$ cat config.mk
export PLATFORM = ihp-sg13g2
export DESIGN_NAME = nibble_shift_capture
export DESIGN_NICKNAME = d
export VERILOG_FILES = /design/src/rtl/nibble_shift_capture.sv
export SDC_FILE = /design/constraint.sdc
export NUM_CORES = 1
export LEC_CHECK = 0
export BUFFER_PORTS_ARGS = -buffer_cell sg13g2_buf_1
export CELL_PAD_IN_SITES_DETAIL_PLACEMENT = 0
export CELL_PAD_IN_SITES_GLOBAL_PLACEMENT = 2
export CORE_ASPECT_RATIO = 0.7
export CORE_MARGIN = 35
export CORE_UTILIZATION = 40
export CTS_CLUSTER_SIZE = 4
export DETAILED_ROUTE_END_ITERATION = 12
export PLACE_DENSITY = 0.9
export RECOVER_POWER = 100
export SETUP_SLACK_MARGIN = 0.4
export SLEW_MARGIN = 15
export SYNTH_ARGS = -nofsm -noshare
export SYNTH_HDL_FRONTEND = slang
export SYNTH_SLANG_ARGS = --single-unit
$ cat constraint.sdc
create_clock -name clk -period 2.6 [get_ports clk]
set_input_delay 0.52 -clock clk [delete_from_list [all_inputs] [get_ports clk]]
set_output_delay 0.52 -clock clk [all_outputs]
set_load 0.02 [all_outputs]
$ cat src/rtl/nibble_shift_capture.sv
// Bit-serial nibble entry: synchronised switch + debounced pushbutton shift bits into a word
// offered over valid/ready. Define OVERRUN_FLAG_EN to add a sticky `overrun` output.
module nibble_shift_capture #(
    parameter int WIDTH           = 4,
    parameter int DEBOUNCE_CYCLES = 500000
) (
    input  logic             clk,
    input  logic             rst,
    input  logic             key_n,
    input  logic             sw_bit,
    output logic [WIDTH-1:0] nibble_o,
    output logic             nibble_valid,
    input  logic             nibble_ready,
    output logic [2:0]       bit_count,
`ifdef OVERRUN_FLAG_EN
    output logic             overrun,
`endif
    output logic             busy
);

    localparam int CW = (DEBOUNCE_CYCLES > 1) ? $clog2(DEBOUNCE_CYCLES) : 1;
    localparam logic [CW-1:0] CNT_MAX  = CW'(DEBOUNCE_CYCLES - 1);
    localparam logic [2:0]    LAST_BIT = 3'(WIDTH - 1);

    typedef enum logic {COLLECT = 1'b0, HOLD = 1'b1} state_t;

    logic          key_s1_q, key_s2_q, sw_s1_q, sw_s2_q;
    logic          key_db_q, key_db_d;
    logic [CW-1:0] cnt_q, cnt_d;
    logic          press_q, press_d;

    state_t           state_q, state_d;
    logic [WIDTH-1:0] shift_q, shift_d;
    logic [WIDTH-1:0] nibble_q, nibble_d;
    logic             valid_q, valid_d;
    logic [2:0]       bits_q, bits_d;
`ifdef OVERRUN_FLAG_EN
    logic             overrun_q, overrun_d;
`endif

    // Debounce: the level only flips after DEBOUNCE_CYCLES consecutive differing samples.
    always_comb begin
        key_db_d = key_db_q;
        cnt_d    = '0;
        press_d  = 1'b0;
        if (key_s2_q != key_db_q) begin
            if (cnt_q == CNT_MAX) begin
                key_db_d = ~key_db_q;
                press_d  = key_db_q;
            end else begin
                cnt_d = cnt_q + 1'b1;
            end
        end
    end

    always_comb begin
        state_d  = state_q;
        shift_d  = shift_q;
        nibble_d = nibble_q;
        valid_d  = valid_q;
        bits_d   = bits_q;
`ifdef OVERRUN_FLAG_EN
        overrun_d = overrun_q;
`endif
        case (state_q)
            COLLECT: begin
                if (press_q) begin
                    shift_d = {shift_q[WIDTH-2:0], sw_s2_q};
                    if (bits_q == LAST_BIT) begin
                        nibble_d = shift_d;
                        shift_d  = '0;
                        valid_d  = 1'b1;
                        bits_d   = 3'd0;
                        state_d  = HOLD;
                    end else begin
                        bits_d = bits_q + 3'd1;
                    end
                end
            end
            HOLD: begin
                if (valid_q && nibble_ready) begin
                    valid_d = 1'b0;
                    state_d = COLLECT;
                end
`ifdef OVERRUN_FLAG_EN
                if (press_q) overrun_d = 1'b1;
`endif
            end
            default: state_d = COLLECT;
        endcase
    end

    always_ff @(posedge clk) begin
        if (rst) begin
            key_s1_q <= 1'b1;
            key_s2_q <= 1'b1;
            sw_s1_q  <= 1'b1;
            sw_s2_q  <= 1'b1;
            key_db_q <= 1'b1;
            cnt_q    <= '0;
            press_q  <= 1'b0;
            state_q  <= COLLECT;
            shift_q  <= '0;
            nibble_q <= '0;
            valid_q  <= 1'b0;
            bits_q   <= 3'd0;
`ifdef OVERRUN_FLAG_EN
            overrun_q <= 1'b0;
`endif
        end else begin
            key_s1_q <= key_n;
            key_s2_q <= key_s1_q;
            sw_s1_q  <= sw_bit;
            sw_s2_q  <= sw_s1_q;
            key_db_q <= key_db_d;
            cnt_q    <= cnt_d;
            press_q  <= press_d;
            state_q  <= state_d;
            shift_q  <= shift_d;
            nibble_q <= nibble_d;
            valid_q  <= valid_d;
            bits_q   <= bits_d;
`ifdef OVERRUN_FLAG_EN
            overrun_q <= overrun_d;
`endif
        end
    end

    assign nibble_o     = nibble_q;
    assign nibble_valid = valid_q;
    assign bit_count    = bits_q;
    assign busy         = (bits_q != 3'd0);
`ifdef OVERRUN_FLAG_EN
    assign overrun      = overrun_q;
`endif

endmodule

==> metrics.md, run 1 <==
| Metric | Value |
|---|---|
| Status | finished clean |
| Register area share after synthesis | 0.5715 |
| DR WL/cell | 21.58 um |
| Max Cap Violations | 0 |
| Post-route DRC | 0 |
| First-pass iteration count of the detailed router | 4 |
| Later-pin clock latency in the skew report | 220 ps |
| # resized after CTS | 0 |
| Clk sink count | 37 |
| Yosys cell types | 27 |
| Setup TNS | 0 ps |
| Core Region | 7218 um2 |
| Die height | 144.5 um |
| Crit path DAT | 1800 ps |
| Total Routed Length | 5.027 mm |
| Area grow syn2layout | 15.16% |
| Final Hold Viols | 0 |
| Clock share of power | 0.245 |
| GP Congestion | 0.4714 |
| Initial antenna violation count | 0 |
| Final Max Slew Viols | 0 |
| Crit path max fanout | 8 |
| Largest net degree at the start of global routing | 9 |
| Area of the multi-input gates | 1223 um2 |
| Top delay family on crit path | simple AND/OR/NAND/NOR gates |
| Psw | 0.1345 mW |
| Die X | 176.4 um |
| Cell Pwr Density | 282.6 nW/um2 |
| Final instance area | 3652 um2 |
| Slowest cell on crit path | nor4_1 |
| Fraction of power spent switching nets | 0.1303 |
| Crit path buf inv count | 2 |
| Cells after synthesis | 171 |
| Vias in the first global route | 1391 |
| WL Metal2 | 2.752 mm |
| Area leader, netlist | dfrbpq_1 |
| Clock skew after layout | 4.192 ps |
| Tapcells | 0 |
| Worst min path class | register to register |
| Crit path required time | 2710 ps |
| Yosys warning count | 1 |
| GRT Total Usage | 0.02806 |
| Cell leakage power | 229.0 nW |
| Root Driver | buf_4 |
| Metal3 Wirelength | 2.253 mm |
| GR Overflow Total | 0 |
| Fmax | 0.5910 GHz |
| Final worst path period need | 1692 ps |
| First-pass GRT wire length | 8.157 mm |
| Synth Area per Inst | 18.55 um2 |
| Nets | 237 |
| Finish-stage setup viols | 0 |
| Setup Crit Path Kind | register to register |
| Count leader, synth | dfrbpq_1 |
| Type of origin of the critical path | register |
| Yosys top cell area share | 0.5715 |
| Site Rows | 18 |
| Worst Hold Slack | 284.1 ps |
| Clock buffer depth | 2 |
| Max IR drop VDD | 3643 uV |
| 1st-iter DRT viols | 59 |
| Crit share post-route | 0.6508 |
| Ant. Diodes | 0 |
| Worst slew pin tran | 436.6 ps |
| CP Cell Sequence | nor4_1 -> nand3_1 -> nor4_1 -> buf_1 -> buf_1 -> mux2_1 |
| Final cell utilization of the core | 0.5060 |
| Register bit total from synthesis | 37 |
| Ys flop type | dfrbpq_1 |
| Unrepaired setup endpoints after global routing | false |
| Synth top area cells | dfrbpq_1 (57%), nor3_1 (5.1%), xnor2_1 (5.0%) |
| Clock-pin slew on the worst setup and hold paths | 40 ps |
| Logic pwr share | 0.014 |
| Initial Util | 0.4394 |
| Post-DR vias/cell | 5.322 |
| Die footprint | 25490 um2 |
| Int Pwr | 0.8973 mW |
| Io pins | 14 |
| Post-CTS setup repair buffer count | 0 |
| Post-DP HPWL | 3.866 mm |
| Clock buffer count from CTS | 9 |
| Register share of total power | 0.741 |
| Crit. End Element | register |
| Syn Std Cell Area | 3172 um2 |
| TritonCTS clock tree | done |
| Port Buffers | 13 |
| ANT nets after route | 0 |
| Reg area | 1813 um2 |
| Crit-path max cell delay | 380 ps |
| Fillers | 442 |
| Metal4 wire length | 22 um |
| Share of layout cells above drive strength 1 | 0.04292 |
| Max-fanout violation count | 0 |
| Htree depth | 3 |
| Relative slew slack | 0.8259 |
| Placed Area | 3516 um2 |
| CTS Hold Buffers Added | 0 |
| Top cells by count, synth | dfrbpq_1 (37), nor3_1 (18), nor2_1 (15), xnor2_1 (11) |
| Vias | 1240 |
==> registers in the layout, summed over array words and instances (netlist names) <==
register      count
press_q           1
bit_count         3
state_q           1
cnt_q            19
sw_s1_q           1
key_db_q          1
sw_s2_q           1
key_s2_q          1
key_s1_q          1
nibble_valid      1
shift_q           3
nibble_o          4
==> metal layers <==
metal,vias to the layer above,global-route usage,part of all wire
Metal3,9,0.04727,0.45
Metal1,706,-,-
Metal5,-,0,0
Metal2,525,0.06669,0.55
Metal4,0,0,0.0044
==> cells by family after synthesis <==
logic type / after synthesis / share of synthesized area
AOI/OAI and AO/OA: 13 / 0.03887
xor gates and xnor gates: 18 / 0.08238
buffers and inverters: 16 / 0.03719
DFF: 37 / 0.5715
muxes: 4 / 0.02288
other: 1 / 0.002288
and+or+nand+nor: 82 / 0.2449
==> area by class of cell <==
class / count / area share
clock buffers: 9 / 0.03577
clock inverters: 3 / 0.004471
inverters: 9 / 0.01341
multi-input cells: 117 / 0.3348
flip-flops and latches: 37 / 0.4963
tie cells: 37 / 0.07352
repair buffers: 21 / 0.04173
==> worst paths after layout <==
kind             from        to  slack, ps  cells after the start
max reg2reg  cnt_q[5]  key_db_q        910                      6
min reg2reg   sw_s1_q   sw_s2_q        280                      1
min           sw_s1_q   sw_s2_q        280                      1
max          cnt_q[5]  key_db_q        910                      6
==> power by group through the flow <==
stage,combinational [mW],clock (mW),sequential [mW]
after floorplan,0.0104,0,0.774
after CTS,0.0133,0.262,0.765
after global placement,0.0131,0,0.774
after global routing,0.0166,0.288,0.764
after detailed placement,0.0132,0,0.774
final,0.0140,0.253,0.765
==> metrics by stage <==
| step | worst slack, ps | instances | power [mW] |
|---|---|---|---|
| final | 907.9 | 233 | 1.032 |
| after global routing | 788.5 | 233 | 1.068 |
| after CTS | 1066 | 233 | 1.040 |
| after detailed placement | 1075 | 221 | 0.7870 |
| after global placement | 1145 | 221 | 0.7868 |
| after floorplan | 1453 | 207 | 0.7839 |
==> placed cells by master (no fill, tap or decap), drive strengths merged, types with 3 or more instances in the layout <==
cell / n
dfrbpq: 37
tiehi: 37
buf: 30
nor3: 18
nor2: 15
inv: 12
xnor2: 11
nor4: 10
nand2: 9
nand4: 7
xor2: 7
or2: 6
o21ai: 5
a21oi: 5
nand3: 5
mux2: 4
a22oi: 3
Power figures use the tool's default switching activity.
==> run 2: changes to the inputs <==
--- a/config.mk
+++ b/config.mk
@@ -5,15 +5,16 @@
 export SDC_FILE = /design/constraint.sdc
 export NUM_CORES = 1
 export LEC_CHECK = 0
+export ABC_AREA = 1
 export BUFFER_PORTS_ARGS = -buffer_cell sg13g2_buf_1
 export CELL_PAD_IN_SITES_DETAIL_PLACEMENT = 0
 export CELL_PAD_IN_SITES_GLOBAL_PLACEMENT = 2
 export CORE_ASPECT_RATIO = 0.7
 export CORE_MARGIN = 35
-export CORE_UTILIZATION = 40
+export CORE_UTILIZATION = 35
 export CTS_CLUSTER_SIZE = 4
 export DETAILED_ROUTE_END_ITERATION = 12
-export PLACE_DENSITY = 0.9
+export PLACE_DENSITY = 0.87
 export RECOVER_POWER = 100
 export SETUP_SLACK_MARGIN = 0.4
 export SLEW_MARGIN = 15
==> constraint.sdc (replaced) <==
create_clock -name clk -period 1.4 [get_ports clk]
set_input_delay 0.28 -clock clk [delete_from_list [all_inputs] [get_ports clk]]
set_output_delay 0.28 -clock clk [all_outputs]
set_load 0.02 [all_outputs]
==> metrics.md, run 2 <==
| Metric | Value |
|---|---|
| Fraction of power spent switching nets | 0.1384 (was 0.1303) |
| Crit path required time | 1520 ps (was 2710 ps) |
| 1st-iter DRT viols | 48 (was 59) |
| Worst slew pin tran | 180.1 ps (was 436.6 ps) |
| Syn Std Cell Area | 2956 um2 (was 3172 um2) |
| Site Rows | 19 (was 18) |
| Worst setup margin | -118.1 ps (was 907.9 ps) |
| Crit share post-route | 1.084 (was 0.6508) |
| First-pass iteration count of the detailed router | 4 (unchanged) |
| Post-DP HPWL | 3.341 mm (was 3.866 mm) |
| Clock skew after layout | 10.01 ps (was 4.192 ps) |
| Final Max Slew Viols | 0 (unchanged) |
| Initial antenna violation count | 0 (unchanged) |
| Setup TNS | -425.6 ps (was 0 ps) |
| Initial Util | 0.3760 (was 0.4394) |
| Metal3 Wirelength | 2.283 mm (was 2.253 mm) |
| Later-pin clock latency in the skew report | 230 ps (was 220 ps) |
| Final Hold Viols | 0 (unchanged) |
| Final worst path period need | 1518 ps (was 1692 ps) |
| Clock-pin slew on the worst setup and hold paths | 50 ps (was 40 ps) |
| Crit-path max cell delay | 190 ps (was 380 ps) |
| Area of the multi-input gates | 1034 um2 (was 1223 um2) |
| Max reg flops | 19 (unchanged) |
| Max Cap Violations | 0 (unchanged) |
| Simple-Gate Fraction of Synth Area | 0.2634 (was 0.2449) |
| Synth Area per Inst | 16.70 um2 (was 18.55 um2) |
| Crit path buf inv count | 0 (was 2) |
| Cell Pwr Density | 515.4 nW/um2 (was 282.6 nW/um2) |
| Area leader, netlist | dfrbpq_1 (unchanged) |
| GRT Total Usage | 0.02554 (was 0.02806) |
| Clk sink count | 37 (unchanged) |
| Crit-path most repeated cell | nor3_2 |
| First-pass GRT wire length | 7.329 mm (was 8.157 mm) |
| Post-DR vias/cell | 4.781 (was 5.322) |
| Largest reg by FF count | cnt_q (unchanged) |
| Compound-gate portion of the synthesized area | 0.05585 (was 0.03887) |
| Fillers | 474 (was 442) |
| Total Routed Length | 4.691 mm (was 5.027 mm) |
| Main combinational cell family by area after synthesis | simple AND/OR/NAND/NOR gates (unchanged) |
| CTS Hold Buffers Added | 0 (unchanged) |
| Worst Hold Slack | 199.2 ps (was 284.1 ps) |
| Crit. End Element | register (unchanged) |
| ANT nets after route | 0 (unchanged) |
| Crit path DAT | 1640 ps (was 1800 ps) |
| Commonest non-fill, non-tap cell in the layout | buf_1 |
| Worst min path class | input port to register (was register to register) |
| Register area share after synthesis | 0.6133 (was 0.5715) |
| DR WL/cell | 17.44 um (was 21.58 um) |
| Root Driver | buf_4 (unchanged) |
| Status | complete, but fails checks (was finished clean) |
| Clock share of power | 0.265 (was 0.245) |
| Max IR drop VDD | 3717 uV (was 3643 uV) |
| Die height | 146.9 um (was 144.5 um) |
| Post-synthesis mux area share | 0 (was 0.02288) |
| Unrepaired setup endpoints after global routing | true (was false) |
| XOR/XNOR share of the synthesized area | 0.004911 (was 0.08238) |
| GR Overflow Total | 0 (unchanged) |
| Register bit total from synthesis | 37 (unchanged) |
| Largest net degree at the start of global routing | 9 (unchanged) |
| Logic pwr share | 0.016 (was 0.014) |
| Clock buffer depth | 2 (unchanged) |
| Port Buffers | 13 (unchanged) |
| Top delay family on crit path | simple AND/OR/NAND/NOR gates (unchanged) |
| Area grow syn2layout | 29.59% (was 15.16%) |
| Core Region | 7860 um2 (was 7218 um2) |
| Psw | 0.2733 mW (was 0.1345 mW) |
| Ys flop type | dfrbpq_1 (unchanged) |
| Cell leakage power | 265.1 nW (was 229.0 nW) |
| Clock buffer count from CTS | 9 (unchanged) |
| Reg area | 1816 um2 (was 1813 um2) |
| Register share of total power | 0.719 (was 0.741) |
| GP Congestion | 0.4862 (was 0.4714) |
| Slowest cell on crit path | dfrbpq_1 (was nor4_1) |
| WL Metal2 | 2.326 mm (was 2.752 mm) |
| Die footprint | 26420 um2 (was 25490 um2) |
| Top cells by count, synth | dfrbpq_1 (37), nor2_1 (31), inv_1 (30), nor3_1 (20), nand2_1 (12) (was dfrbpq_1 (37), nor3_1 (18), nor2_1 (15), xnor2_1 (11)) |
| Nets | 269 (was 237) |
| Metal4 wire length | 81 um (was 22 um) |
| Yosys warning count | 1 (unchanged) |
| CP Cell Sequence | nand3_1 -> nor3_2 -> nand4_1 -> nor3_2 -> nand4_1 -> nor3_2 -> nand3_1 -> nand2b_2 -> nor2b_2 (was nor4_1 -> nand3_1 -> nor4_1 -> buf_1 -> buf_1 -> mux2_1) |
| Relative slew slack | 0.9282 (was 0.8259) |
| Failing checks | negative setup slack |
| Vias in the first global route | 1313 (was 1391) |
| Int Pwr | 1.701 mW (was 0.8973 mW) |
| Most frequent cells in the layout | buf_1 (39), tiehi (37), dfrbpq_1 (35) (was dfrbpq_1 (37), tiehi (37), buf_1 (21)) |
| Max-fanout violation count | 0 (unchanged) |
| Vias | 1286 (was 1240) |
| Count leader, synth | dfrbpq_1 (unchanged) |
| Tapcells | 0 (unchanged) |
| Type of origin of the critical path | register (unchanged) |
| Fmax | 0.6587 GHz (was 0.5910 GHz) |
| Synth top area cells | dfrbpq_1 (61%), nor2_1 (7.6%), nor3_1 (6.1%) (was dfrbpq_1 (57%), nor3_1 (5.1%), xnor2_1 (5.0%)) |
| Yosys cell types | 21 (was 27) |
| Yosys top cell area share | 0.6133 (was 0.5715) |
| Finish-stage setup viols | 5 (was 0) |
| Post-route DRC | 0 (unchanged) |
| Ant. Diodes | 0 (unchanged) |
| Cells after synthesis | 177 (was 171) |
| R2R Setup Slk | -120 ps (was 910 ps) |
| Htree depth | 3 (unchanged) |
| Io pins | 14 (unchanged) |
| Crit path max fanout | 4 (was 8) |
| Die X | 179.8 um (was 176.4 um) |
| TritonCTS clock tree | done (unchanged) |
| Setup Crit Path Kind | register to register (unchanged) |
| Share of layout cells above drive strength 1 | 0.1896 (was 0.04292) |
[run 2: cell types whose count changed after synthesis, moves of 6 or more]
cell	previous run	this run
inv_1	9	30
nor4_1	8	2
nor2_1	15	31
xor2_1	7	0
xnor2_1	11	1
or2_1	6	0
[run 2: layout make-up]
cell class              count  share of cell area
flip-flops and latches     37              0.4742
repair buffers             42             0.09048
inverters                  30             0.04927
clock buffers              13             0.04169
clock inverters             3            0.004263
tie cells                  37             0.07011
multi-input cells         107              0.2700
[run 2: path summary, 6_finish.rpt]
check,endpoint,cells after the start,start
setup / recovery,cnt_q[18],9,cnt_q[2]
hold / removal,key_s1_q,2,key_n
setup reg to reg,cnt_q[18],9,cnt_q[2]
hold reg to reg,sw_s2_q,1,sw_s1_q
[run 2: metal layers]
layer / track usage / part of all wire / vias up
Metal1: - / - / 740
Metal2: 0.05452 / 0.50 / 527
Metal3: 0.04803 / 0.49 / 19
Metal5: 0 / 0 / -
Metal4: 0 / 0.017 / 0
[run 2: through the flow]
stage	power (mW)	instances	utilization	setup slack, ps	area [um2]
4_1_cts	1.994	265	0.4813	4.322	3783
3_3_place_gp	1.465	238	0.4354	35.74	3422
5_1_grt	2.039	269	0.4873	-242.6	3830
3_5_place_dp	1.465	238	0.4354	-16.59	3422
6_report	1.974	269	0.4873	-118.1	3830
2_1_floorplan	1.457	213	-	-86.66	3241
[run 2: power groups by stage]
stage                     Sequential (mW)  Combinational, mW  Clock, mW
after floorplan                      1.44             0.0207          0
final                                1.42             0.0310      0.523
after detailed placement             1.44             0.0287          0
after global placement               1.44             0.0287          0
after global routing                 1.42             0.0363      0.585
after CTS                            1.42             0.0312      0.544
[run 2: kinds of logic (layout without fill, tap and decap cells)]
group / after synthesis / count (layout)
simple gates: 88 / 88
flops: 37 / 37
buf+inv: 32 / 88
compound gates: 18 / 18
other cells: 1 / 37
xor+xnor: 1 / 1
[run 2: worst reg2reg max path, delay by kind of cell (launching register included)]
| kind | cells | stage delay [ps] |
|---|---|---|
| simple gates | 9 | 1220 |
| flops | 1 | 190 |
[run 2: what timing repair did]
item | 4_1_cts | 5_1_grt
resized for setup | 26 | 20
endpoints found under the setup margin | 22 | 23
pin swaps | 5 | 9
setup buffers | 11 | 4
==> run 3: changes to the inputs <==
--- a/config.mk
+++ b/config.mk
@@ -6,7 +6,7 @@
 export NUM_CORES = 1
 export LEC_CHECK = 0
 export ABC_AREA = 1
-export BUFFER_PORTS_ARGS = -buffer_cell sg13g2_buf_1
+export BUFFER_PORTS_ARGS = -buffer_cell sg13g2_buf_4
 export CELL_PAD_IN_SITES_DETAIL_PLACEMENT = 0
 export CELL_PAD_IN_SITES_GLOBAL_PLACEMENT = 2
 export CORE_ASPECT_RATIO = 0.7
@@ -14,6 +14,7 @@
 export CORE_UTILIZATION = 35
 export CTS_CLUSTER_SIZE = 4
 export DETAILED_ROUTE_END_ITERATION = 12
+export HOLD_SLACK_MARGIN = 0.03
 export PLACE_DENSITY = 0.87
 export RECOVER_POWER = 100
 export SETUP_SLACK_MARGIN = 0.4
==> metrics.md, run 3 (same netlist as run 2, synthesis figures left out) <==
| Metric | Value |
|---|---|
| Worst Hold Slack | 202.7 ps (was 199.2 ps) |
| Fillers | 463 (was 474) |
| Crit path max fanout | 2 (was 4) |
| Slowest cell on crit path | dfrbpq_1 (unchanged) |
| DR WL/cell | 18.09 um (was 17.44 um) |
| ANT nets after route | 0 (unchanged) |
| Register share of total power | 0.714 (was 0.719) |
| Top delay family on crit path | buffers and inverters (was simple AND/OR/NAND/NOR gates) |
| Unrepaired setup endpoints after global routing | true (unchanged) |
| Nets | 297 (was 269) |
| Site Rows | 19 (unchanged) |
| Largest reg by FF count | cnt_q (unchanged) |
| Max Cap Violations | 0 (unchanged) |
| Final worst path period need | 1478 ps (was 1518 ps) |
| Worst setup margin | -78.45 ps (was -118.1 ps) |
| Post-DR vias/cell | 4.633 (was 4.781) |
| Failing checks | negative setup slack (unchanged) |
| Status | complete, but fails checks (unchanged) |
| Post-route DRC | 0 (unchanged) |
| Final Hold Viols | 0 (unchanged) |
| Crit-path max cell delay | 190 ps (about the same) |
| Clock share of power | 0.267 (was 0.265) |
| Largest net degree at the start of global routing | 9 (unchanged) |
| First-pass iteration count of the detailed router | 4 (unchanged) |
| Clk sink count | 37 (unchanged) |
| Cell Pwr Density | 467.0 nW/um2 (was 515.4 nW/um2) |
| Clock skew after layout | 7.105 ps (was 10.01 ps) |
| Io pins | 14 (unchanged) |
| Total Routed Length | 5.373 mm (was 4.691 mm) |
| Commonest non-fill, non-tap cell in the layout | buf_1 (unchanged) |
| Port Buffers | 13 (unchanged) |
| Post-DP HPWL | 3.381 mm (was 3.341 mm) |
| Initial Util | 0.3760 (unchanged) |
| Post-Place Worst Slack | 0.3203 ps (was -16.59 ps) |
| Clock buffer depth | 2 (unchanged) |
| GP Congestion | 0.4849 (was 0.4862) |
| Relative slew slack | 0.9344 (was 0.9282) |
| Fraction of power spent switching nets | 0.1421 (was 0.1384) |
| R2R Setup Slk | -80 ps (was -120 ps) |
| Worst slew pin tran | 164.6 ps (was 180.1 ps) |
| 1st-iter DRT viols | 54 (was 48) |
| Fmax | 0.6764 GHz (was 0.6587 GHz) |
| GRT Total Usage | 0.02820 (was 0.02554) |
| Core Region | 7860 um2 (unchanged) |
| Worst min path class | input port to register (unchanged) |
| Logic pwr share | 0.019 (was 0.016) |
| Clock buffer count from CTS | 9 (unchanged) |
| TritonCTS clock tree | done (unchanged) |
| Max reg flops | 19 (unchanged) |
| Most frequent cells in the layout | buf_1 (54), tiehi (37), dfrbpq_1 (35) (was buf_1 (39), tiehi (37), dfrbpq_1 (35)) |
| Die footprint | 26420 um2 (unchanged) |
| Int Pwr | 1.706 mW (was 1.701 mW) |
| Final Max Slew Viols | 0 (unchanged) |
| First-pass GRT wire length | 8.316 mm (was 7.329 mm) |
| Htree depth | 3 (unchanged) |
| Vias | 1376 (was 1286) |
| GR Overflow Total | 0 (unchanged) |
| Tapcells | 0 (unchanged) |
| Finish-stage setup viols | 7 (was 5) |
| Crit path required time | 1530 ps (was 1520 ps) |
| Cell leakage power | 243.7 nW (was 265.1 nW) |
| CP Cell Sequence | nand3_1 -> nor3_2 -> nand4_1 -> buf_1 -> buf_1 -> buf_1 -> buf_1 -> buf_1 -> buf_1 -> buf_1 -> buf_2 -> nor2_2 -> buf_1 -> nor3_2 (was nand3_1 -> nor3_2 -> nand4_1 -> nor3_2 -> nand4_1 -> nor3_2 -> nand3_1 -> nand2b_2 -> nor2b_2) |
| Area grow syn2layout | 44.08% (was 29.59%) |
| Max-fanout violation count | 0 (unchanged) |
| Max IR drop VDD | 3292 uV (was 3717 uV) |
| Setup Crit Path Kind | register to register (unchanged) |
| CTS Hold Buffers Added | 0 (unchanged) |
| Ant. Diodes | 0 (unchanged) |
| Psw | 0.2826 mW (was 0.2733 mW) |
| Root Driver | buf_4 (unchanged) |
| Crit path buf inv count | 9 (was 0) |
| Share of layout cells above drive strength 1 | 0.2626 (was 0.1896) |
| Crit-path most repeated cell | buf_1 (was nor3_2) |
| Total power | 1.989 mW (was 1.974 mW) |
| Crit path DAT | 1600 ps (was 1640 ps) |
| Die X | 179.8 um (unchanged) |
| Die height | 146.9 um (unchanged) |
| Clock-pin slew on the worst setup and hold paths | 50 ps (about the same) |
| Crit. End Element | register (unchanged) |
| Type of origin of the critical path | register (unchanged) |
| Vias in the first global route | 1467 (was 1313) |
| Initial antenna violation count | 0 (unchanged) |
| Later-pin clock latency in the skew report | 230 ps (about the same) |
| Crit share post-route | 1.056 (was 1.084) |
## run 3: metal layers
metal | GRT usage | vias up | wire length, um
Metal1 | - | 799 | -
Metal2 | 0.06292 | 569 | 3006
Metal5 | 0 | - | 0
Metal4 | 0 | 0 | 20
Metal3 | 0.05084 | 8 | 2346
## run 3: worst reg2reg max path, stage by stage (launching register included)
cell      delay, ps
dfrbpq_1        190
nand3_1         130
nor3_2          110
nand4_1         170
buf_1           120
buf_1            70
buf_1            60
buf_1            60
buf_1            60
buf_1            60
buf_1            60
buf_2            80
nor2_2           70
buf_1            80
nor3_2           40
## run 3: power by group through the flow
stage               logic [mW]  clock network, mW  registers [mW]
detailed placement      0.0306                  0            1.44
global route            0.0434              0.593            1.42
floorplan               0.0207                  0            1.44
finish                  0.0387              0.530            1.42
CTS                     0.0340              0.545            1.42
global placement        0.0305                  0            1.44
## run 3: area by class of cell
cell class | count | area (um2) | area share
Sequential cell | 37 | 1816 | 0.4265
Multi-Input combinational cell | 107 | 1123 | 0.2637
Timing Repair Buffer | 70 | 678.6 | 0.1594
Tie cell | 37 | 268.5 | 0.06306
Inverter | 30 | 196.0 | 0.04602
Clock buffer | 13 | 159.7 | 0.03749
Clock inverter | 3 | 16.33 | 0.003835
## run 3: final timing paths
kind                  from  endpoint  depth (start not counted)
setup reg to reg  cnt_q[2]  cnt_q[8]                         14
hold / removal      sw_bit   sw_s1_q                          2
setup / recovery  cnt_q[2]  cnt_q[8]                         14
hold reg to reg    sw_s1_q   sw_s2_q                          1
## run 3: what timing repair did
| item | in CTS | in global routing |
|---|---|---|
| setup buffers | 38 | 6 |
| resized for setup | 27 | 44 |
| pin swaps | 9 | 13 |
| endpoints found under the hold margin | 0 | 0 |
| endpoints found under the setup margin | 21 | 26 |
## run 3: per-stage QoR
step | std cells | setup TNS [ps] | instance area, um2 | util
final | 297 | -360.9 | 4258 | 0.5418
after global routing | 297 | -1332 | 4258 | 0.5418
after floorplan | 213 | -188.2 | 3241 | -
after detailed placement | 237 | 0 | 3496 | 0.4448
after CTS | 291 | 0 | 4052 | 0.5155
after global placement | 237 | 0 | 3496 | 0.4448
